This run uses the ASAP7 PDK with modified .lib files. The gates' delay, capacitance and power values were changed, so the results differ from those of the original ASAP7. The other PDK files (.lef, .gds, wire RC) are unchanged.

[config.mk]
export PLATFORM = asap7
export DESIGN_NAME = store_buffer_coalesce_flat
export DESIGN_NICKNAME = d
export VERILOG_FILES = /design/src/rtl/store_buffer_coalesce_pkg.sv /design/src/rtl/store_buffer_coalesce_if.sv /design/src/rtl/store_buffer_coalesce_fwd.sv /design/src/rtl/store_buffer_coalesce.sv /design/src/flat_wrapper.sv
export SDC_FILE = /design/constraint.sdc
export NUM_CORES = 2
export LEC_CHECK = 0
export BC_NLDM_LIB_FILES = /design/modified/asap7sc7p5t_AO_RVT_FF_nldm_211120.lib /design/modified/asap7sc7p5t_INVBUF_RVT_FF_nldm_220122.lib /design/modified/asap7sc7p5t_OA_RVT_FF_nldm_211120.lib /design/modified/asap7sc7p5t_SIMPLE_RVT_FF_nldm_211120.lib /design/modified/asap7sc7p5t_SEQ_RVT_FF_nldm_220123.lib
export BUFFER_PORTS_ARGS = -buffer_cell BUFx2_ASAP7_75t_R
export CAP_MARGIN = 30
export CORE_MARGIN = 2
export CORE_UTILIZATION = 23
export CORNER = BC
export DETAILED_ROUTE_END_ITERATION = 8
export GPL_TIMING_DRIVEN = 0
export PLACE_DENSITY_LB_ADDON = 0.08
export SETUP_SLACK_MARGIN = 15.0
export SLEW_MARGIN = 20
export SYNTH_ARGS = -nofsm -noshare
export SYNTH_HDL_FRONTEND = slang
export SYNTH_SLANG_ARGS = --single-unit
[constraint.sdc]
# times in ps, capacitances in fF
create_clock -name clk -period 810 [get_ports clk]
set_input_delay 81 -clock clk [delete_from_list [all_inputs] [get_ports clk]]
set_output_delay 81 -clock clk [all_outputs]
set_load 2 [all_outputs]
[src/rtl/store_buffer_coalesce_pkg.sv]
// Shared types for the coalescing store buffer.
// Entry fields are sized for the widest configuration; users slice them.
package stb_pkg;

   localparam int STB_AW_MAX = 64;
   localparam int STB_DW_MAX = 128;
   localparam int STB_SW_MAX = STB_DW_MAX / 8;

   typedef struct packed {
      logic [STB_AW_MAX-1:0] addr;
      logic [STB_DW_MAX-1:0] data;
      logic [STB_SW_MAX-1:0] sel;
      logic                  dmem_sel;
   } stb_entry_t;

   typedef enum logic {
      IDLE = 1'b0,
      REQ  = 1'b1
   } stb_state_e;

   function automatic int stb_off_w(input int sel_w);
      return (sel_w > 1) ? $clog2(sel_w) : 0;
   endfunction

endpackage

[src/rtl/store_buffer_coalesce_if.sv]
// Store buffer to dcache request bundle.
// The store buffer is the master; the dcache answers with an ack.
interface stb_dcache_if #(
   parameter int ADDR_WIDTH     = 32,
   parameter int DATA_WIDTH     = 32,
   parameter int BYTE_SEL_WIDTH = DATA_WIDTH / 8
);
   logic [ADDR_WIDTH-1:0]     stb2dcache_addr;
   logic [DATA_WIDTH-1:0]     stb2dcache_wdata;
   logic [BYTE_SEL_WIDTH-1:0] stb2dcache_sel_byte;
   logic                      stb2dcache_w_en;
   logic                      stb2dcache_req;
   logic                      stb2dcache_empty;
   logic                      dmem_sel_o;
   logic                      dcache2stb_ack;

   modport master (
      output stb2dcache_addr,
      output stb2dcache_wdata,
      output stb2dcache_sel_byte,
      output stb2dcache_w_en,
      output stb2dcache_req,
      output stb2dcache_empty,
      output dmem_sel_o,
      input  dcache2stb_ack
   );

   modport slave (
      input  stb2dcache_addr,
      input  stb2dcache_wdata,
      input  stb2dcache_sel_byte,
      input  stb2dcache_w_en,
      input  stb2dcache_req,
      input  stb2dcache_empty,
      input  dmem_sel_o,
      output dcache2stb_ack
   );
endinterface

[src/rtl/store_buffer_coalesce_fwd.sv]
// Youngest-first word match over the store buffer entries.
// A match that does not cover every requested byte is a conflict.
module stb_fwd_lookup
   import stb_pkg::*;
#(
   parameter int ADDR_WIDTH     = 32,
   parameter int DATA_WIDTH     = 32,
   parameter int BYTE_SEL_WIDTH = DATA_WIDTH / 8,
   parameter int BLEN           = 8,
   parameter int PW             = $clog2(BLEN)
) (
   input  stb_entry_t                ent [BLEN],
   input  logic [BLEN-1:0]           vld,
   input  logic [PW-1:0]             tail,
   input  logic [ADDR_WIDTH-1:0]     ld_addr,
   input  logic [BYTE_SEL_WIDTH-1:0] ld_sel,
   output logic                      hit,
   output logic                      conflict,
   output logic [DATA_WIDTH-1:0]     data
);
   localparam int OFF = stb_off_w(BYTE_SEL_WIDTH);

   logic unused_bits;
   assign unused_bits = ^{ent[0], ld_addr};

   always_comb begin
      int            idx;
      logic [PW-1:0] ix;
      logic          found;
      hit      = 1'b0;
      conflict = 1'b0;
      data     = '0;
      found    = 1'b0;
      idx      = 0;
      ix       = '0;
      for (int k = 1; k <= BLEN; k++) begin
         idx = int'(tail) - k;
         if (idx < 0) idx = idx + BLEN;
         ix = PW'(idx);
         if (!found && vld[ix] &&
             ent[ix].addr[ADDR_WIDTH-1:OFF] == ld_addr[ADDR_WIDTH-1:OFF]) begin
            found = 1'b1;
            if ((ld_sel & ~ent[ix].sel[BYTE_SEL_WIDTH-1:0]) == '0) begin
               hit  = 1'b1;
               data = ent[ix].data[DATA_WIDTH-1:0];
            end else begin
               conflict = 1'b1;
            end
         end
      end
      // An all-zero load select is not a lookup at all
      if (ld_sel == '0) begin
         hit      = 1'b0;
         conflict = 1'b0;
         data     = '0;
      end
   end
endmodule

[src/rtl/store_buffer_coalesce.sv]
// Circular store buffer with youngest-entry write coalescing,
// store-to-load forwarding and a req/ack drain to the dcache.
module store_buffer_coalesce
   import stb_pkg::*;
#(
   parameter int ADDR_WIDTH     = 32,
   parameter int DATA_WIDTH     = 32,
   parameter int BYTE_SEL_WIDTH = DATA_WIDTH / 8,
   parameter int BLEN           = 8,
   parameter bit COALESCE_EN    = 1'b1,
   parameter bit FWD_EN         = 1'b1
) (
   input  logic                      clk,
   input  logic                      rst_n,
   input  logic [ADDR_WIDTH-1:0]     lsummu2stb_addr,
   input  logic [DATA_WIDTH-1:0]     lsummu2stb_wdata,
   input  logic [BYTE_SEL_WIDTH-1:0] lsummu2stb_sel_byte,
   input  logic                      lsummu2stb_w_en,
   input  logic                      lsummu2stb_req,
   input  logic                      dmem_sel_i,
   input  logic [ADDR_WIDTH-1:0]     lsummu2stb_ld_addr,
   input  logic [BYTE_SEL_WIDTH-1:0] lsummu2stb_ld_sel,
   output logic                      stb2lsummu_stall,
   output logic                      stb2lsummu_ack,
   output logic [DATA_WIDTH-1:0]     stb2lsummu_fwd_data,
   output logic                      stb2lsummu_fwd_hit,
   output logic                      stb2lsummu_fwd_conflict,
   stb_dcache_if.master              dc
);
   localparam int PW  = $clog2(BLEN);
   localparam int CW  = $clog2(BLEN + 1);
   localparam int OFF = stb_off_w(BYTE_SEL_WIDTH);
   localparam logic [PW-1:0] LAST = PW'(BLEN - 1);
   localparam logic [CW-1:0] FULL = CW'(BLEN);

   stb_entry_t      ent_q [BLEN];
   logic [BLEN-1:0] vld_q;
   logic [PW-1:0]   hd_q, tl_q, yi, wr_idx;
   logic [CW-1:0]   cnt_q;
   stb_state_e      st_q;
   logic            ack_q;
   stb_entry_t      hd_e, wr_e;
   logic            empty, accept, coal, push, pop, word_eq;
   logic            f_hit, f_conf;
   logic [DATA_WIDTH-1:0] f_data;
   logic            unused_hd;

   function automatic logic [PW-1:0] inc(input logic [PW-1:0] p);
      return (p == LAST) ? '0 : p + PW'(1);
   endfunction

   assign empty            = (cnt_q == '0);
   assign stb2lsummu_stall = (cnt_q == FULL);
   assign stb2lsummu_ack   = ack_q;
   assign accept  = lsummu2stb_req & lsummu2stb_w_en & ~stb2lsummu_stall;
   assign pop     = (st_q == REQ) & dc.dcache2stb_ack;
   assign yi      = (tl_q == '0) ? LAST : tl_q - PW'(1);
   assign word_eq = ent_q[yi].addr[ADDR_WIDTH-1:OFF] ==
                    lsummu2stb_addr[ADDR_WIDTH-1:OFF];
   // The in-flight head must not change under the dcache
   assign coal    = COALESCE_EN && !empty && word_eq &&
                    !((yi == hd_q) && (st_q == REQ));
   assign push    = accept & ~coal;
   assign wr_idx  = coal ? yi : tl_q;

   always_comb begin
      wr_e = '0;
      if (coal) begin
         wr_e = ent_q[yi];
         for (int b = 0; b < BYTE_SEL_WIDTH; b++) begin
            if (lsummu2stb_sel_byte[b])
               wr_e.data[8*b +: 8] = lsummu2stb_wdata[8*b +: 8];
         end
         wr_e.sel[BYTE_SEL_WIDTH-1:0] =
            ent_q[yi].sel[BYTE_SEL_WIDTH-1:0] | lsummu2stb_sel_byte;
      end else begin
         wr_e.addr[ADDR_WIDTH-1:0]     = lsummu2stb_addr;
         wr_e.data[DATA_WIDTH-1:0]     = lsummu2stb_wdata;
         wr_e.sel[BYTE_SEL_WIDTH-1:0]  = lsummu2stb_sel_byte;
         wr_e.dmem_sel                 = dmem_sel_i;
      end
   end

   always_ff @(posedge clk) begin
      if (!rst_n) begin
         vld_q <= '0;
         hd_q  <= '0;
         tl_q  <= '0;
         cnt_q <= '0;
         st_q  <= IDLE;
         ack_q <= 1'b0;
      end else begin
         ack_q <= accept;
         if (accept) ent_q[wr_idx] <= wr_e;
         if (push) begin
            vld_q[tl_q] <= 1'b1;
            tl_q        <= inc(tl_q);
         end
         if (pop) begin
            vld_q[hd_q] <= 1'b0;
            hd_q        <= inc(hd_q);
         end
         cnt_q <= cnt_q + CW'(push) - CW'(pop);
         unique case (st_q)
            IDLE: if (!empty) st_q <= REQ;
            REQ:  if (dc.dcache2stb_ack) st_q <= IDLE;
            default: st_q <= IDLE;
         endcase
      end
   end

   assign hd_e      = ent_q[hd_q];
   assign unused_hd = ^hd_e;

   assign dc.stb2dcache_req      = (st_q == REQ);
   assign dc.stb2dcache_w_en     = (st_q == REQ);
   assign dc.stb2dcache_empty    = empty;
   assign dc.stb2dcache_addr     = empty ? '0 : hd_e.addr[ADDR_WIDTH-1:0];
   assign dc.stb2dcache_wdata    = empty ? '0 : hd_e.data[DATA_WIDTH-1:0];
   assign dc.stb2dcache_sel_byte =
      empty ? '0 : hd_e.sel[BYTE_SEL_WIDTH-1:0];
   assign dc.dmem_sel_o          = empty ? 1'b0 : hd_e.dmem_sel;

   stb_fwd_lookup #(
      .ADDR_WIDTH     (ADDR_WIDTH),
      .DATA_WIDTH     (DATA_WIDTH),
      .BYTE_SEL_WIDTH (BYTE_SEL_WIDTH),
      .BLEN           (BLEN),
      .PW             (PW)
   ) u_fwd (
      .ent      (ent_q),
      .vld      (vld_q),
      .tail     (tl_q),
      .ld_addr  (lsummu2stb_ld_addr),
      .ld_sel   (lsummu2stb_ld_sel),
      .hit      (f_hit),
      .conflict (f_conf),
      .data     (f_data)
   );

   assign stb2lsummu_fwd_hit      = FWD_EN ? f_hit  : 1'b0;
   assign stb2lsummu_fwd_conflict = FWD_EN ? f_conf : 1'b0;
   assign stb2lsummu_fwd_data     = FWD_EN ? f_data : '0;
endmodule

[src/flat_wrapper.sv]
// flat-port wrapper written by rule: the top's interface ports become plain ports
module store_buffer_coalesce_flat import stb_pkg::*;
#(
   parameter int ADDR_WIDTH     = 32,
   parameter int DATA_WIDTH     = 32,
   parameter int BYTE_SEL_WIDTH = DATA_WIDTH / 8,
   parameter int BLEN           = 8,
   parameter bit COALESCE_EN    = 1'b1,
   parameter bit FWD_EN         = 1'b1
)
  (clk, rst_n, lsummu2stb_addr, lsummu2stb_wdata, lsummu2stb_sel_byte, lsummu2stb_w_en, lsummu2stb_req, dmem_sel_i, lsummu2stb_ld_addr, lsummu2stb_ld_sel, stb2lsummu_stall, stb2lsummu_ack, stb2lsummu_fwd_data, stb2lsummu_fwd_hit, stb2lsummu_fwd_conflict, dc_stb2dcache_addr, dc_stb2dcache_wdata, dc_stb2dcache_sel_byte, dc_stb2dcache_w_en, dc_stb2dcache_req, dc_stb2dcache_empty, dc_dmem_sel_o, dc_dcache2stb_ack);
  stb_dcache_if #(.ADDR_WIDTH(ADDR_WIDTH), .DATA_WIDTH(DATA_WIDTH), .BYTE_SEL_WIDTH(BYTE_SEL_WIDTH)) dc_i ();
  input  logic clk;
  input  logic rst_n;
  input  logic [ADDR_WIDTH-1:0] lsummu2stb_addr;
  input  logic [DATA_WIDTH-1:0] lsummu2stb_wdata;
  input  logic [BYTE_SEL_WIDTH-1:0] lsummu2stb_sel_byte;
  input  logic lsummu2stb_w_en;
  input  logic lsummu2stb_req;
  input  logic dmem_sel_i;
  input  logic [ADDR_WIDTH-1:0] lsummu2stb_ld_addr;
  input  logic [BYTE_SEL_WIDTH-1:0] lsummu2stb_ld_sel;
  output logic stb2lsummu_stall;
  output logic stb2lsummu_ack;
  output logic [DATA_WIDTH-1:0] stb2lsummu_fwd_data;
  output logic stb2lsummu_fwd_hit;
  output logic stb2lsummu_fwd_conflict;
  output wire logic [$bits(dc_i.stb2dcache_addr)-1:0] dc_stb2dcache_addr;
  output wire logic [$bits(dc_i.stb2dcache_wdata)-1:0] dc_stb2dcache_wdata;
  output wire logic [$bits(dc_i.stb2dcache_sel_byte)-1:0] dc_stb2dcache_sel_byte;
  output wire logic [$bits(dc_i.stb2dcache_w_en)-1:0] dc_stb2dcache_w_en;
  output wire logic [$bits(dc_i.stb2dcache_req)-1:0] dc_stb2dcache_req;
  output wire logic [$bits(dc_i.stb2dcache_empty)-1:0] dc_stb2dcache_empty;
  output wire logic [$bits(dc_i.dmem_sel_o)-1:0] dc_dmem_sel_o;
  input wire logic [$bits(dc_i.dcache2stb_ack)-1:0] dc_dcache2stb_ack;
  assign dc_stb2dcache_addr = dc_i.stb2dcache_addr;
  assign dc_stb2dcache_wdata = dc_i.stb2dcache_wdata;
  assign dc_stb2dcache_sel_byte = dc_i.stb2dcache_sel_byte;
  assign dc_stb2dcache_w_en = dc_i.stb2dcache_w_en;
  assign dc_stb2dcache_req = dc_i.stb2dcache_req;
  assign dc_stb2dcache_empty = dc_i.stb2dcache_empty;
  assign dc_dmem_sel_o = dc_i.dmem_sel_o;
  assign dc_i.dcache2stb_ack = dc_dcache2stb_ack;
  store_buffer_coalesce #(.ADDR_WIDTH(ADDR_WIDTH), .DATA_WIDTH(DATA_WIDTH), .BYTE_SEL_WIDTH(BYTE_SEL_WIDTH), .BLEN(BLEN), .COALESCE_EN(COALESCE_EN), .FWD_EN(FWD_EN)) u_core (.clk(clk), .rst_n(rst_n), .lsummu2stb_addr(lsummu2stb_addr), .lsummu2stb_wdata(lsummu2stb_wdata), .lsummu2stb_sel_byte(lsummu2stb_sel_byte), .lsummu2stb_w_en(lsummu2stb_w_en), .lsummu2stb_req(lsummu2stb_req), .dmem_sel_i(dmem_sel_i), .lsummu2stb_ld_addr(lsummu2stb_ld_addr), .lsummu2stb_ld_sel(lsummu2stb_ld_sel), .stb2lsummu_stall(stb2lsummu_stall), .stb2lsummu_ack(stb2lsummu_ack), .stb2lsummu_fwd_data(stb2lsummu_fwd_data), .stb2lsummu_fwd_hit(stb2lsummu_fwd_hit), .stb2lsummu_fwd_conflict(stb2lsummu_fwd_conflict), .dc(dc_i));
endmodule
[asap7_excerpts/config.mk]
# Excerpt of asap7/config.mk
# A value set with ?= is a default, which the design's own settings replace.
export DONT_USE_CELLS          = *x1p*_ASAP7* *xp*_ASAP7*
export DONT_USE_CELLS          += SDF* ICG*
export PLACE_DENSITY ?= 0.60
export MIN_ROUTING_LAYER       ?= M2
export MIN_CLK_ROUTING_LAYER   ?= M4
export MAX_ROUTING_LAYER       ?= M7
[asap7_excerpts/tech.lef]
# Excerpt of asap7/lef/asap7_tech_1x_201209.lef
LAYER M2
  TYPE ROUTING ;
  DIRECTION HORIZONTAL ;
  WIDTH 0.018 ;
  PITCH 0.045 0.036 ;
END M2
LAYER M3
  TYPE ROUTING ;
  DIRECTION VERTICAL ;
  PITCH 0.036 ;
  WIDTH 0.018 ;
END M3
LAYER M4
  TYPE ROUTING ;
  DIRECTION HORIZONTAL ;
  PITCH 0.048 ;
  WIDTH 0.024 ;
END M4
LAYER M5
  TYPE ROUTING ;
  DIRECTION VERTICAL ;
  PITCH 0.048 ;
  WIDTH 0.024 ;
END M5
LAYER M6
  TYPE ROUTING ;
  DIRECTION HORIZONTAL ;
  PITCH 0.064 ;
  WIDTH 0.032 ;
END M6
LAYER M7
  TYPE ROUTING ;
  DIRECTION VERTICAL ;
  PITCH 0.064 ;
  WIDTH 0.032 ;
  TYPE ROUTING ;
  DIRECTION VERTICAL ;
END M7
# Excerpt of asap7/lef/asap7sc7p5t_28_R_1x_220121a.lef
SITE asap7sc7p5t
  CLASS CORE ;
  SIZE 0.054 BY 0.270 ;
END asap7sc7p5t
[asap7_excerpts/setRC.tcl]
# Excerpt of asap7/setRC.tcl
# kohm/um and fF/um, for estimates until the routed wires are extracted.
set_layer_rc -layer M2 -resistance 4.62311E-02 -capacitance 1.84542E-01
set_layer_rc -layer M3 -resistance 3.63251E-02 -capacitance 1.53955E-01
set_layer_rc -layer M4 -resistance 2.03083E-02 -capacitance 1.89434E-01
set_layer_rc -layer M5 -resistance 1.93005E-02 -capacitance 1.71593E-01
set_layer_rc -layer M6 -resistance 1.18619E-02 -capacitance 1.76146E-01
set_layer_rc -layer M7 -resistance 1.25311E-02 -capacitance 1.47030E-01
set_wire_rc -signal -resistance 3.23151E-02 -capacitance 1.73323E-01
set_wire_rc -clock -resistance 5.13971E-02 -capacitance 1.44549E-01
[asap7_excerpts/modified/cells.lib]
/* Modified .lib (not the original ASAP7 values) */
/* An excerpt, not the whole library; the values are the modified ones that the flow read. It holds,
   for a selection of cell families, the type with the most total area after synthesis. It also
   covers part of the worst setup path after layout. Some of that path's arcs have their delay
   table, with only the index points near the path's slews and loads. Of an arc's conditions, only
   those that set its delay on the path are kept. The other tables are samples, cut to their first
   index points. All files have the units and conditions of the first. Other cells, attributes and
   tables are omitted. */
/* /design/modified/asap7sc7p5t_AO_RVT_FF_nldm_211120.lib (modified) */
library (asap7sc7p5t_AO_RVT_FF_nldm_211120) {
  delay_model : table_lookup;
  capacitive_load_unit (1,ff);
  leakage_power_unit : "1pW";
  time_unit : "1ps";
  voltage_unit : "1V";
  nom_voltage : 0.77;
  lu_table_template (delay_template_7x7_x1) {
    variable_1 : input_net_transition;
    variable_2 : total_output_net_capacitance;
  }
  cell (AO21x1_ASAP7_75t_R) {
    area : 0.08748;
    leakage_power () {
      value : 76.274;
    }
    pin (Y) {
      direction : output;
      function : "(A1 * A2) + (B)";
      max_capacitance : 46.08;
    }
    pin (A1) {
      direction : input;
      capacitance : 0.688209;
    }
    pin (A2) {
      direction : input;
      capacitance : 0.703932;
    }
    pin (B) {
      direction : input;
      capacitance : 0.704254;
    }
  }
  cell (AO32x1_ASAP7_75t_R) {
    area : 0.11664;
    pin (Y) {
      direction : output;
      function : "(A1 * A2 * A3) + (B1 * B2)";
      max_capacitance : 46.08;
      timing () {
        related_pin : "B1";
        timing_sense : positive_unate;
        timing_type : combinational;
        when : "(A1 * A2 * !A3 * B2)";
        cell_fall (delay_template_7x7_x1) {
          index_1 ("20, 40");
          index_2 ("0.72, 1.44, 2.88, 5.76");
          values ( \
            "46.1816, 50.7561, 58.3887, 71.8377", \
            "56.7066, 61.2768, 68.8088, 82.4367" \
          );
        }
      }
    }
    pin (A1) {
      direction : input;
      capacitance : 0.617086;
    }
    pin (A2) {
      direction : input;
      capacitance : 0.521408;
    }
    pin (A3) {
      direction : input;
      capacitance : 0.574367;
    }
    pin (B1) {
      direction : input;
      capacitance : 0.539359;
    }
    pin (B2) {
      direction : input;
      capacitance : 0.491829;
    }
  }
}
/* /design/modified/asap7sc7p5t_INVBUF_RVT_FF_nldm_220122.lib (modified) */
library (asap7sc7p5t_INVBUF_RVT_FF_nldm_211120) {
  lu_table_template (delay_template_7x7_x1) {
    variable_1 : input_net_transition;
    variable_2 : total_output_net_capacitance;
  }
  cell (BUFx2_ASAP7_75t_R) {
    area : 0.0729;
    leakage_power () {
      value : 60.0152;
    }
    pin (Y) {
      direction : output;
      function : "A";
      max_capacitance : 92.16;
    }
    pin (A) {
      direction : input;
      capacitance : 0.628976;
    }
  }
  cell (BUFx6f_ASAP7_75t_R) {
    area : 0.1458;
    pin (Y) {
      direction : output;
      function : "A";
      max_capacitance : 184.32;
      timing () {
        related_pin : "A";
        timing_sense : positive_unate;
        timing_type : combinational;
        cell_rise (delay_template_7x7_x1) {
          index_1 ("10, 20, 40, 80");
          index_2 ("11.52, 23.04, 46.08");
          values ( \
            "22.3909, 29.3479, 42.7963", \
            "25.7029, 32.702, 46.1779", \
            "30.3396, 37.3363, 50.8768", \
            "36.4139, 43.4215, 56.7987" \
          );
        }
      }
    }
    pin (A) {
      direction : input;
      capacitance : 1.45314;
    }
  }
  cell (INVx1_ASAP7_75t_R) {
    area : 0.04374;
    leakage_power () {
      value : 23.1575;
    }
    pin (Y) {
      direction : output;
      function : "!A";
      max_capacitance : 46.08;
      timing () {
        related_pin : "A";
        timing_sense : negative_unate;
        timing_type : combinational;
        cell_rise (delay_template_7x7_x1) {
          index_1 ("5, 10");
          index_2 ("0.72, 1.44");
          values ( \
            "7.46469, 10.303", \
            "9.58895, 12.72" \
          );
        }
      }
    }
    pin (A) {
      direction : input;
      capacitance : 0.587996;
    }
  }
}
/* /design/modified/asap7sc7p5t_OA_RVT_FF_nldm_211120.lib (modified) */
library (asap7sc7p5t_OA_RVT_FF_nldm_211120) {
  lu_table_template (delay_template_7x7_x1) {
    variable_1 : input_net_transition;
    variable_2 : total_output_net_capacitance;
  }
  power_lut_template (power_template_7x7_x1) {
    variable_1 : input_transition_time;
    variable_2 : total_output_net_capacitance;
  }
  cell (OA211x2_ASAP7_75t_R) {
    area : 0.11664;
    pin (Y) {
      direction : output;
      function : "(A1 * B * C) + (A2 * B * C)";
      max_capacitance : 92.16;
      timing () {
        related_pin : "B";
        timing_sense : positive_unate;
        timing_type : combinational;
        when : "(A1 * A2 * C)";
        cell_fall (delay_template_7x7_x1) {
          index_1 ("10, 20, 40, 80");
          index_2 ("5.76, 11.52");
          values ( \
            "47.4208, 57.9226", \
            "51.7138, 62.289", \
            "61.1974, 71.7044", \
            "77.4793, 88.1587" \
          );
        }
      }
    }
    pin (A1) {
      direction : input;
      capacitance : 0.600694;
    }
    pin (A2) {
      direction : input;
      capacitance : 0.633165;
    }
    pin (B) {
      direction : input;
      capacitance : 0.485089;
    }
    pin (C) {
      direction : input;
      capacitance : 0.49646;
    }
  }
  cell (OA21x2_ASAP7_75t_R) {
    area : 0.10206;
    leakage_power () {
      value : 126.681;
    }
    pin (Y) {
      direction : output;
      function : "(A1 * B) + (A2 * B)";
      max_capacitance : 92.16;
      internal_power () {
        related_pin : "B";
        when : "(!A1 * A2)";
        rise_power (power_template_7x7_x1) {
          index_1 ("5, 10, 20");
          index_2 ("1.44, 2.88, 5.76");
          values ( \
            "0.327228, 0.342371, 0.359246", \
            "0.318336, 0.332475, 0.350246", \
            "0.311169, 0.321286, 0.327518" \
          );
        }
      }
    }
    pin (A1) {
      direction : input;
      capacitance : 0.686376;
    }
    pin (A2) {
      direction : input;
      capacitance : 0.719824;
    }
    pin (B) {
      direction : input;
      capacitance : 0.706316;
    }
  }
}
/* /design/modified/asap7sc7p5t_SIMPLE_RVT_FF_nldm_211120.lib (modified) */
library (asap7sc7p5t_SIMPLE_RVT_FF_nldm_250407) {
  lu_table_template (delay_template_7x7) {
    variable_1 : input_net_transition;
    variable_2 : total_output_net_capacitance;
  }
  power_lut_template (power_template_7x7) {
    variable_1 : input_transition_time;
    variable_2 : total_output_net_capacitance;
  }
  cell (AND2x2_ASAP7_75t_R) {
    area : 0.08748;
    cell_leakage_power : 76.7672;
    leakage_power () {
      value : 76.7672;
    }
    pin (Y) {
      direction : output;
      function : "(A * B)";
      max_capacitance : 92.16;
    }
    pin (A) {
      direction : input;
      capacitance : 0.605114;
    }
    pin (B) {
      direction : input;
      capacitance : 0.617402;
    }
  }
  cell (AND5x1_ASAP7_75t_R) {
    area : 0.11664;
    pin (Y) {
      direction : output;
      function : "(A * B * C * D * E)";
      max_capacitance : 368.64;
      timing () {
        related_pin : "B";
        timing_sense : positive_unate;
        timing_type : combinational;
        cell_rise (delay_template_7x7) {
          index_1 ("40, 80");
          index_2 ("5.76, 11.52");
          values ( \
            "79.1804, 106.063", \
            "87.6233, 114.97" \
          );
        }
      }
    }
    pin (A) {
      direction : input;
      capacitance : 0.605386;
    }
    pin (B) {
      direction : input;
      capacitance : 0.557512;
    }
    pin (C) {
      direction : input;
      capacitance : 0.556;
    }
    pin (D) {
      direction : input;
      capacitance : 0.555655;
    }
    pin (E) {
      direction : input;
      capacitance : 0.599633;
    }
  }
  cell (FAx1_ASAP7_75t_R) {
    area : 0.20412;
    cell_leakage_power : 132.341;
    leakage_power () {
      value : 132.341;
    }
    pin (CON) {
      direction : output;
      function : "(!A * !B) + (!A * !CI) + (!B * !CI)";
      max_capacitance : 46.08;
      timing () {
        related_pin : "A";
        timing_sense : negative_unate;
        timing_type : combinational;
        cell_rise (delay_template_7x7) {
          index_1 ("5, 10");
          index_2 ("0.72, 1.44");
          values ( \
            "22.0524, 27.9868", \
            "24.1786, 30.133" \
          );
        }
      }
    }
    pin (SN) {
      direction : output;
      function : "(A * B * !CI) + (A * !B * CI) + (!A * B * CI) + (!A * !B * !CI)";
      max_capacitance : 46.08;
    }
    pin (A) {
      direction : input;
      capacitance : 2.6767;
    }
    pin (B) {
      direction : input;
      capacitance : 2.93699;
    }
    pin (CI) {
      direction : input;
      capacitance : 2.16319;
    }
  }
  cell (NAND2x1_ASAP7_75t_R) {
    area : 0.08748;
    cell_leakage_power : 46.7346;
    leakage_power () {
      value : 46.7346;
    }
    pin (Y) {
      direction : output;
      function : "(!A) + (!B)";
      max_capacitance : 46.08;
      timing () {
        related_pin : "A";
        timing_sense : negative_unate;
        timing_type : combinational;
        cell_fall (delay_template_7x7) {
          index_1 ("40, 80, 160");
          index_2 ("1.44, 2.88");
          values ( \
            "13.5556, 18.4239", \
            "15.7869, 22.2359", \
            "17.007, 25.8166" \
          );
        }
      }
      internal_power () {
        related_pin : "B";
        rise_power (power_template_7x7) {
          index_1 ("5, 10");
          index_2 ("0.72, 1.44");
          values ( \
            "0.354819, 0.387932", \
            "0.323616, 0.352345" \
          );
        }
      }
    }
    pin (A) {
      direction : input;
      capacitance : 1.04661;
    }
    pin (B) {
      direction : input;
      capacitance : 1.04813;
    }
  }
  cell (NOR2x1_ASAP7_75t_R) {
    area : 0.08748;
    cell_leakage_power : 48.6253;
    leakage_power () {
      value : 48.6253;
    }
    pin (Y) {
      direction : output;
      function : "(!A * !B)";
      max_capacitance : 46.08;
      timing () {
        related_pin : "A";
        timing_sense : negative_unate;
        timing_type : combinational;
        cell_rise (delay_template_7x7) {
          index_1 ("5, 10, 20");
          index_2 ("0.72, 1.44, 2.88");
          values ( \
            "11.2577, 14.392, 20.5223", \
            "13.2798, 16.5141, 22.6751", \
            "15.8849, 19.7412, 26.587" \
          );
        }
      }
    }
    pin (A) {
      direction : input;
      capacitance : 1.23107;
    }
    pin (B) {
      direction : input;
      capacitance : 1.24773;
    }
  }
  cell (OR3x1_ASAP7_75t_R) {
    area : 0.08748;
    cell_leakage_power : 81.5435;
    leakage_power () {
      value : 81.5435;
    }
    pin (Y) {
      direction : output;
      function : "(A) + (B) + (C)";
      max_capacitance : 46.08;
    }
    pin (A) {
      direction : input;
      capacitance : 0.581789;
    }
    pin (B) {
      direction : input;
      capacitance : 0.545736;
    }
    pin (C) {
      direction : input;
      capacitance : 0.575179;
    }
  }
  cell (OR4x1_ASAP7_75t_R) {
    area : 0.10206;
    pin (Y) {
      direction : output;
      function : "(A) + (B) + (C) + (D)";
      max_capacitance : 46.08;
      timing () {
        related_pin : "B";
        timing_sense : positive_unate;
        timing_type : combinational;
        cell_fall (delay_template_7x7) {
          index_1 ("20, 40, 80");
          index_2 ("0.72, 1.44");
          values ( \
            "27.0945, 29.9914", \
            "30.9829, 33.9926", \
            "37.1229, 40.1937" \
          );
        }
      }
    }
    pin (A) {
      direction : input;
      capacitance : 0.584668;
    }
    pin (B) {
      direction : input;
      capacitance : 0.546144;
    }
    pin (C) {
      direction : input;
      capacitance : 0.544977;
    }
    pin (D) {
      direction : input;
      capacitance : 0.561094;
    }
  }
  cell (XNOR2x2_ASAP7_75t_R) {
    area : 0.16038;
    cell_leakage_power : 106.512;
    leakage_power () {
      value : 106.512;
    }
    pin (Y) {
      direction : output;
      function : "(A * B) + (!A * !B)";
      max_capacitance : 92.16;
      timing () {
        related_pin : "A";
        timing_sense : non_unate;
        timing_type : combinational;
        cell_rise (delay_template_7x7) {
          index_1 ("5, 10, 20");
          index_2 ("1.44, 2.88");
          values ( \
            "21.9794, 24.3829", \
            "23.2041, 25.6133", \
            "25.3477, 27.7538" \
          );
        }
      }
    }
    pin (A) {
      direction : input;
      capacitance : 0.974016;
    }
    pin (B) {
      direction : input;
      capacitance : 0.912906;
    }
  }
}
/* /design/modified/asap7sc7p5t_SEQ_RVT_FF_nldm_220123.lib (modified) */
library (asap7sc7p5t_SEQ_RVT_FF_nldm_220123) {
  lu_table_template (delay_template_7x7) {
    variable_1 : input_net_transition;
    variable_2 : total_output_net_capacitance;
  }
  power_lut_template (passive_power_template_7x1) {
    variable_1 : input_transition_time;
  }
  cell (DFFHQNx1_ASAP7_75t_R) {
    area : 0.2916;
    leakage_power () {
      value : 116.037;
    }
    pin (QN) {
      direction : output;
      function : "IQN";
      max_capacitance : 46.08;
    }
    pin (CLK) {
      direction : input;
      capacitance : 0.443708;
      internal_power () {
        when : "(!D * !QN)";
        fall_power (passive_power_template_7x1) {
          index_1 ("5, 10, 20");
          values ( \
            "1.35768, 1.34673, 1.33697" \
          );
        }
      }
    }
    pin (D) {
      direction : input;
      capacitance : 0.528147;
    }
    ff (IQN,IQNN) {
      clocked_on : "CLK";
      next_state : "!D";
    }
  }
  cell (DFFHQNx2_ASAP7_75t_R) {
    area : 0.30618;
    pin (QN) {
      direction : output;
      function : "IQN";
      max_capacitance : 92.16;
      timing () {
        related_pin : "CLK";
        timing_sense : non_unate;
        timing_type : rising_edge;
        cell_rise (delay_template_7x7) {
          index_1 ("10, 20");
          index_2 ("1.44, 2.88");
          values ( \
            "55.6769, 60.9162", \
            "59.1963, 64.4349" \
          );
        }
      }
    }
    pin (CLK) {
      direction : input;
      capacitance : 0.443665;
    }
    pin (D) {
      direction : input;
      capacitance : 0.52832;
    }
    ff (IQN,IQNN) {
      clocked_on : "CLK";
      next_state : "!D";
    }
  }
}
# results with the modified .lib
Cells and area after synthesis, for the excerpt's cell types
{"cell_type": "DFFHQNx1", "count": 572, "area_um2": 166.795}
{"cell_type": "OA21x2", "count": 1071, "area_um2": 109.306}
{"cell_type": "NAND2x1", "count": 1202, "area_um2": 105.151}
{"cell_type": "OA211x2", "count": 812, "area_um2": 94.712}
{"cell_type": "AO21x1", "count": 800, "area_um2": 69.984}
{"cell_type": "BUFx2", "count": 744, "area_um2": 54.238}
{"cell_type": "AND2x2", "count": 406, "area_um2": 35.517}
{"cell_type": "OR3x1", "count": 291, "area_um2": 25.457}
{"cell_type": "INVx1", "count": 568, "area_um2": 24.844}
{"cell_type": "NOR2x1", "count": 238, "area_um2": 20.820}
{"cell_type": "OR4x1", "count": 166, "area_um2": 16.942}
{"cell_type": "XNOR2x2", "count": 93, "area_um2": 14.915}
{"cell_type": "AO32x1", "count": 51, "area_um2": 5.949}
{"cell_type": "AND5x1", "count": 47, "area_um2": 5.482}
{"cell_type": "BUFx6f", "count": 8, "area_um2": 1.166}
{"cell_type": "FAx1", "count": 1, "area_um2": 0.204}
{"cell_type": "other types (30)", "count": 1286, "area_um2": 155.481}
{"cell_type": "all cells", "count": 8356, "area_um2": 906.963}

Cell delays on the worst setup path of the routed design
Extracted parasitics: loads include the wires, and delays are computed at the effective capacitance, not at the whole load.
{"block": "layout_launch", "kind": "reg-to-output", "launch_clock_arrival_ps": 105.0}
{"cell_type": "DFFHQNx2", "pins": "CLK->QN", "edge_in_out": "rise->rise", "input_wire_delay_ps": 0.0, "input_transition_ps": 18.7, "load_cap_fF": 1.48, "cell_delay_ps": 58.9}
{"cell_type": "BUFx6f", "pins": "A->Y", "edge_in_out": "rise->rise", "input_wire_delay_ps": 0.1, "input_transition_ps": 20.4, "load_cap_fF": 14.35, "cell_delay_ps": 26.2}
{"cell_type": "BUFx12f", "pins": "A->Y", "edge_in_out": "rise->rise", "input_wire_delay_ps": 1.8, "input_transition_ps": 25.5, "load_cap_fF": 14.47, "cell_delay_ps": 24.0}
{"cell_type": "BUFx6f", "pins": "A->Y", "edge_in_out": "rise->rise", "input_wire_delay_ps": 1.9, "input_transition_ps": 18.1, "load_cap_fF": 25.24, "cell_delay_ps": 27.6}
{"cell_type": "NAND2x1", "pins": "A->Y", "edge_in_out": "rise->fall", "input_wire_delay_ps": 16.5, "input_transition_ps": 63.9, "load_cap_fF": 1.90, "cell_delay_ps": 16.6}
{"cell_type": "OA211x2", "pins": "B->Y", "edge_in_out": "fall->fall", "input_wire_delay_ps": 0.4, "input_transition_ps": 23.2, "load_cap_fF": 6.48, "cell_delay_ps": 53.1}
{"cell_type": "AO21x1", "pins": "B->Y", "edge_in_out": "fall->fall", "input_wire_delay_ps": 3.6, "input_transition_ps": 37.4, "load_cap_fF": 2.20, "cell_delay_ps": 46.9}
{"cell_type": "AO32x1", "pins": "B1->Y", "edge_in_out": "fall->fall", "input_wire_delay_ps": 0.4, "input_transition_ps": 28.1, "load_cap_fF": 1.89, "cell_delay_ps": 57.4}
{"cell_type": "AOI221x1", "pins": "C->Y", "edge_in_out": "fall->rise", "input_wire_delay_ps": 0.1, "input_transition_ps": 27.4, "load_cap_fF": 0.95, "cell_delay_ps": 28.5}
{"cell_type": "AND5x1", "pins": "B->Y", "edge_in_out": "rise->rise", "input_wire_delay_ps": 0.1, "input_transition_ps": 40.4, "load_cap_fF": 1.86, "cell_delay_ps": 61.0}
{"cell_type": "AND5x2", "pins": "D->Y", "edge_in_out": "rise->rise", "input_wire_delay_ps": 0.4, "input_transition_ps": 32.0, "load_cap_fF": 7.98, "cell_delay_ps": 70.7}
{"cell_type": "AOI221x1", "pins": "C->Y", "edge_in_out": "rise->fall", "input_wire_delay_ps": 4.8, "input_transition_ps": 58.5, "load_cap_fF": 1.99, "cell_delay_ps": 46.7}
{"cell_type": "BUFx3", "pins": "A->Y", "edge_in_out": "fall->fall", "input_wire_delay_ps": 0.3, "input_transition_ps": 71.8, "load_cap_fF": 6.30, "cell_delay_ps": 39.9}
{"cell_type": "AND4x2", "pins": "B->Y", "edge_in_out": "fall->fall", "input_wire_delay_ps": 0.8, "input_transition_ps": 22.1, "load_cap_fF": 13.19, "cell_delay_ps": 50.8}
{"cell_type": "BUFx4f", "pins": "A->Y", "edge_in_out": "fall->fall", "input_wire_delay_ps": 8.0, "input_transition_ps": 69.5, "load_cap_fF": 7.20, "cell_delay_ps": 38.4}
{"cell_type": "OR4x1", "pins": "B->Y", "edge_in_out": "fall->fall", "input_wire_delay_ps": 1.5, "input_transition_ps": 20.1, "load_cap_fF": 1.12, "cell_delay_ps": 28.7}
{"cell_type": "OA211x2", "pins": "A1->Y", "edge_in_out": "fall->fall", "input_wire_delay_ps": 0.2, "input_transition_ps": 12.2, "load_cap_fF": 1.81, "cell_delay_ps": 33.6}
{"cell_type": "OA21x2", "pins": "A1->Y", "edge_in_out": "fall->fall", "input_wire_delay_ps": 0.3, "input_transition_ps": 16.7, "load_cap_fF": 0.73, "cell_delay_ps": 25.1}
{"cell_type": "BUFx2", "pins": "A->Y", "edge_in_out": "fall->fall", "input_wire_delay_ps": 0.1, "input_transition_ps": 8.7, "load_cap_fF": 2.31, "cell_delay_ps": 20.4}
{"block": "layout_capture", "arrival_time_ps": 900.9, "t_required_ps": 729.0, "path_slack_ps": -171.9}

# results with the modified .lib
==> flow_summary.json <==
{
  "grt_max_degree": 24,
  "status": "finished with violations",
  "synth_cells": 8356,
  "dr.max_layer_used": "M7",
  "fin_crit_sh_pct": 121,
  "max-vdd-ir-drop_mv": 3.33,
  "synth_cell_types": 46,
  "track_usage_pct": 16.5,
  "root_buffer": "BUFx16f",
  "dieHeight_um": 66.8,
  "crit_arrival_ps": 901,
  "crit_end": "stb2lsummu_fwd_data[9]",
  "coreArea_um2": 3910,
  "nets": 8859,
  "rr_worst_depth": 17,
  "final_layout_size_suffix_gt1_share_pct": 46.8,
  "overflow": 0,
  "async_reset_ff_share_pct": 0,
  "vias": 98600,
  "synth_top_area_share_pct": 18.4,
  "setup_viol_count_final": 114,
  "power_mw": 9.45,
  "post-route-util_pct": 25.4,
  "maxSlewHeadroom_pct": 39.0,
  "cp_slowest_cell": "AND5x2",
  "portBuffers": 189,
  "cts_tree": "built",
  "slew_viol_final": 0,
  "synth_top_cell_by_area": "DFFHQNx1",
  "synthesis.area_um2": 907,
  "syn-num-nets": 8467,
  "dp_hpwl_um": 53700,
  "total_leakage_power_nw": 661,
  "post-place-ws_ps": -252,
  "design_area_um2": 993,
  "ff_latch_area_um2": 167,
  "dr_wl_m3_um": 29900,
  "htreeDepth": 2,
  "yosys-top-cells-area": "DFFHQNx1, OA21x2, NAND2x1, OA211x2, AO21x1",
  "startpoint": "u_core.tl_q[1]$_SDFFE_PN0P_",
  "die_area_um2": 4460,
  "slowest_delay_ps": 71,
  "rows": 231,
  "fin_skew_ps": 16.4,
  "finalWorstSetupSlack_ps": -172,
  "ys_ff_latch": 572,
  "syn_area_per_cell_um2": 0.109,
  "cp.required_ps": 729,
  "worstPathCellList": "BUFx6f -> BUFx12f -> BUFx6f -> NAND2x1 -> OA211x2 -> AO21x1 -> AO32x1 -> AOI221x1 -> AND5x1 -> AND5x2 -> AOI221x1 -> BUFx3 -> AND4x2 -> BUFx4f -> OR4x1 -> OA211x2 -> OA21x2 -> BUFx2",
  "timing.rr.end": "u_core.ent_q[374]$_DFFE_PP_",
  "m4_length_um": 7880,
  "grt_pass1_wl_um": 79000,
  "wl_m2_um": 22300,
  "place.gp.congestion": 0.816,
  "startpoint_type": "flip-flop",
  "yosysWarnings": 1,
  "start_util_pct": 23.2,
  "clkSlewWorstSetupHoldPaths_ps": 19,
  "syn_to_final_growth_pct": 9.43,
  "drc": 0,
  "end_kind": "output pin",
  "path_max_fanout": 10,
  "rsz0062_at_grt": "true",
  "clockBufferDepth": 3,
  "cts_inserted_buffers": 35,
  "whs_ps": 19.5,
  "wl_per_cell_um": 6.89,
  "hold_viol_final": 0,
  "min_period_ps": 982,
  "routed_wl_um": 65300,
  "fp.dieW_um": 66.8,
  "placed_area_um2": 941,
  "grt_pass1_vias": 76800,
  "fmax_ghz": 1.02,
  "maxCapViolations": 0,
  "worst_pin_slew_ps": 195,
  "r2r_slack_ps": -16,
  "diodes": 0,
  "reg2reg_from": "u_core.tl_q[1]$_SDFFE_PN0P_",
  "hp-class": "primary input to flip-flop",
  "power_density_nw_per_um2": 9520,
  "violations": "negative setup slack",
  "synthFlopType": "DFFHQNx1",
  "clk_latency_ps": 112,
  "ios": 218,
  "final_antenna_net_count": 0,
  "drt_iter0_drc": 2267,
  "firstDrtPassIters": 6,
  "seq_area_frac_synth_pct": 18.4,
  "path_class": "flip-flop to output pin",
  "cts.sinks": 572,
  "n_fill_cell": 18600,
  "multi_input_area_um2": 658,
  "avgViaCountPerCell": 10.4
}
-- power by group --
| part | leakage [nW] | switching (mW) | total (mW) | internal [mW] |
|---|---|---|---|---|
| clock | 13.0 | 0.451 | 1.22 | 0.771 |
| combinational | 581 | 2.42 | 5.32 | 2.89 |
| sequential | 67.2 | 0.260 | 2.91 | 2.65 |
-- cell type report --
type | count | area share (%)
tap | 695 | 2.04
multi-input combinational | 6398 | 66.3
timing repair buffer | 355 | 2.93
clock inverter | 15 | 0.291
sequential | 572 | 16.8
clock buffer | 48 | 1.70
inverter | 570 | 2.53
buffer | 816 | 7.42
-- cells in the mapped netlist (all sizes together), types with 55 or more instances --
cell type,instances
BUF,816
XNOR2,93
AO21,801
AO221,55
AO22,117
OR2,273
NAND2,1202
OAI21,75
AND4,65
NOR2,238
AOI21,115
OR4,166
DFFHQN,572
AND3,191
INV,570
OA21,1071
AND2,407
OA211,812
OR3,292
-- metrics by stage --
stage / TNS, ps / cells
after floorplan: 0 / 8356
after global placement: -54244 / 9240
after detailed placement: -52241 / 9242
after CTS: -5678 / 9437
after global routing: -5966 / 9469
final: -6110 / 9469
-- what timing repair did --
action                                 in CTS  in global routing
hold buffers                               25                  0
gates cloned                                7                  1
gates resized for setup                   457                 83
pin swaps                                 103                 26
setup buffers                             100                 31
endpoints found under the hold margin      31                  0
setup endpoints to repair                 596                339
-- worst min path at each step --
stage                                     start                          end  slack (ps)  cells after the start
floorplan           u_core.ent_q[773]$_DFFE_PP_  u_core.ent_q[773]$_DFFE_PP_          58                      1
global placement    u_core.ent_q[773]$_DFFE_PP_  u_core.ent_q[773]$_DFFE_PP_          60                      1
detailed placement  u_core.ent_q[773]$_DFFE_PP_  u_core.ent_q[773]$_DFFE_PP_          61                      1
CTS                         lsummu2stb_addr[12]  u_core.ent_q[157]$_DFFE_PP_         0.2                      2
global route                lsummu2stb_addr[10]  u_core.ent_q[155]$_DFFE_PP_          12                      2
finish                      lsummu2stb_addr[10]  u_core.ent_q[155]$_DFFE_PP_          19                      2
-- critical path: cells and delay by family, from the launching register on --
kind                   cells  cell delay [ps]
and+or+nand+nor            5              228
AOI/OAI and AO/OA          7              291
buffers and inverters      6              176
DFF                        1               59
-- layout by cell type, fill, tap and decap left out, drive strengths merged, types with 42 or more instances in the layout --
master	n
AND2	407
AND3	191
AND4	65
AND5	50
AO21	801
AO22	117
AO221	55
AO32	51
AOI21	115
AOI211	46
BUF	1219
DFFHQN	572
INV	579
NAND2	1202
NOR2	238
NOR3	42
OA21	1071
OA211	812
OAI21	75
OR2	273
OR3	292
OR4	166
XNOR2	93
-- registers in the layout, indices dropped and copies added (netlist names) --
signal,flops
u_core.hd_q,3
u_core.stb2lsummu_ack,1
u_core.vld_q,8
u_core.dc.stb2dcache_req,1
u_core.cnt_q,4
u_core.ent_q,552
u_core.tl_q,3
-- cell families (layout without fill, tap and decap cells) --
| logic type | Yosys count | count (layout) | share of synthesized area [%] |
|---|---|---|---|
| compound gates | 3331 | 3331 | 40.5 |
| xor+xnor | 101 | 101 | 1.79 |
| buf+inv | 1386 | 1804 | 9.52 |
| simple gates | 2965 | 2965 | 29.8 |
| flops | 572 | 572 | 18.4 |
| fa+ha+maj | 1 | 1 | 0.0225 |
-- layer usage --
metal  GRT usage (%)  vias up
M6                 0        8
M5              7.74       68
M7                 0        -
M3              32.7     9601
M1                 -    30500
M4              7.36     1587
M2              33.0    56800
Power figures use the tool's default switching activity.
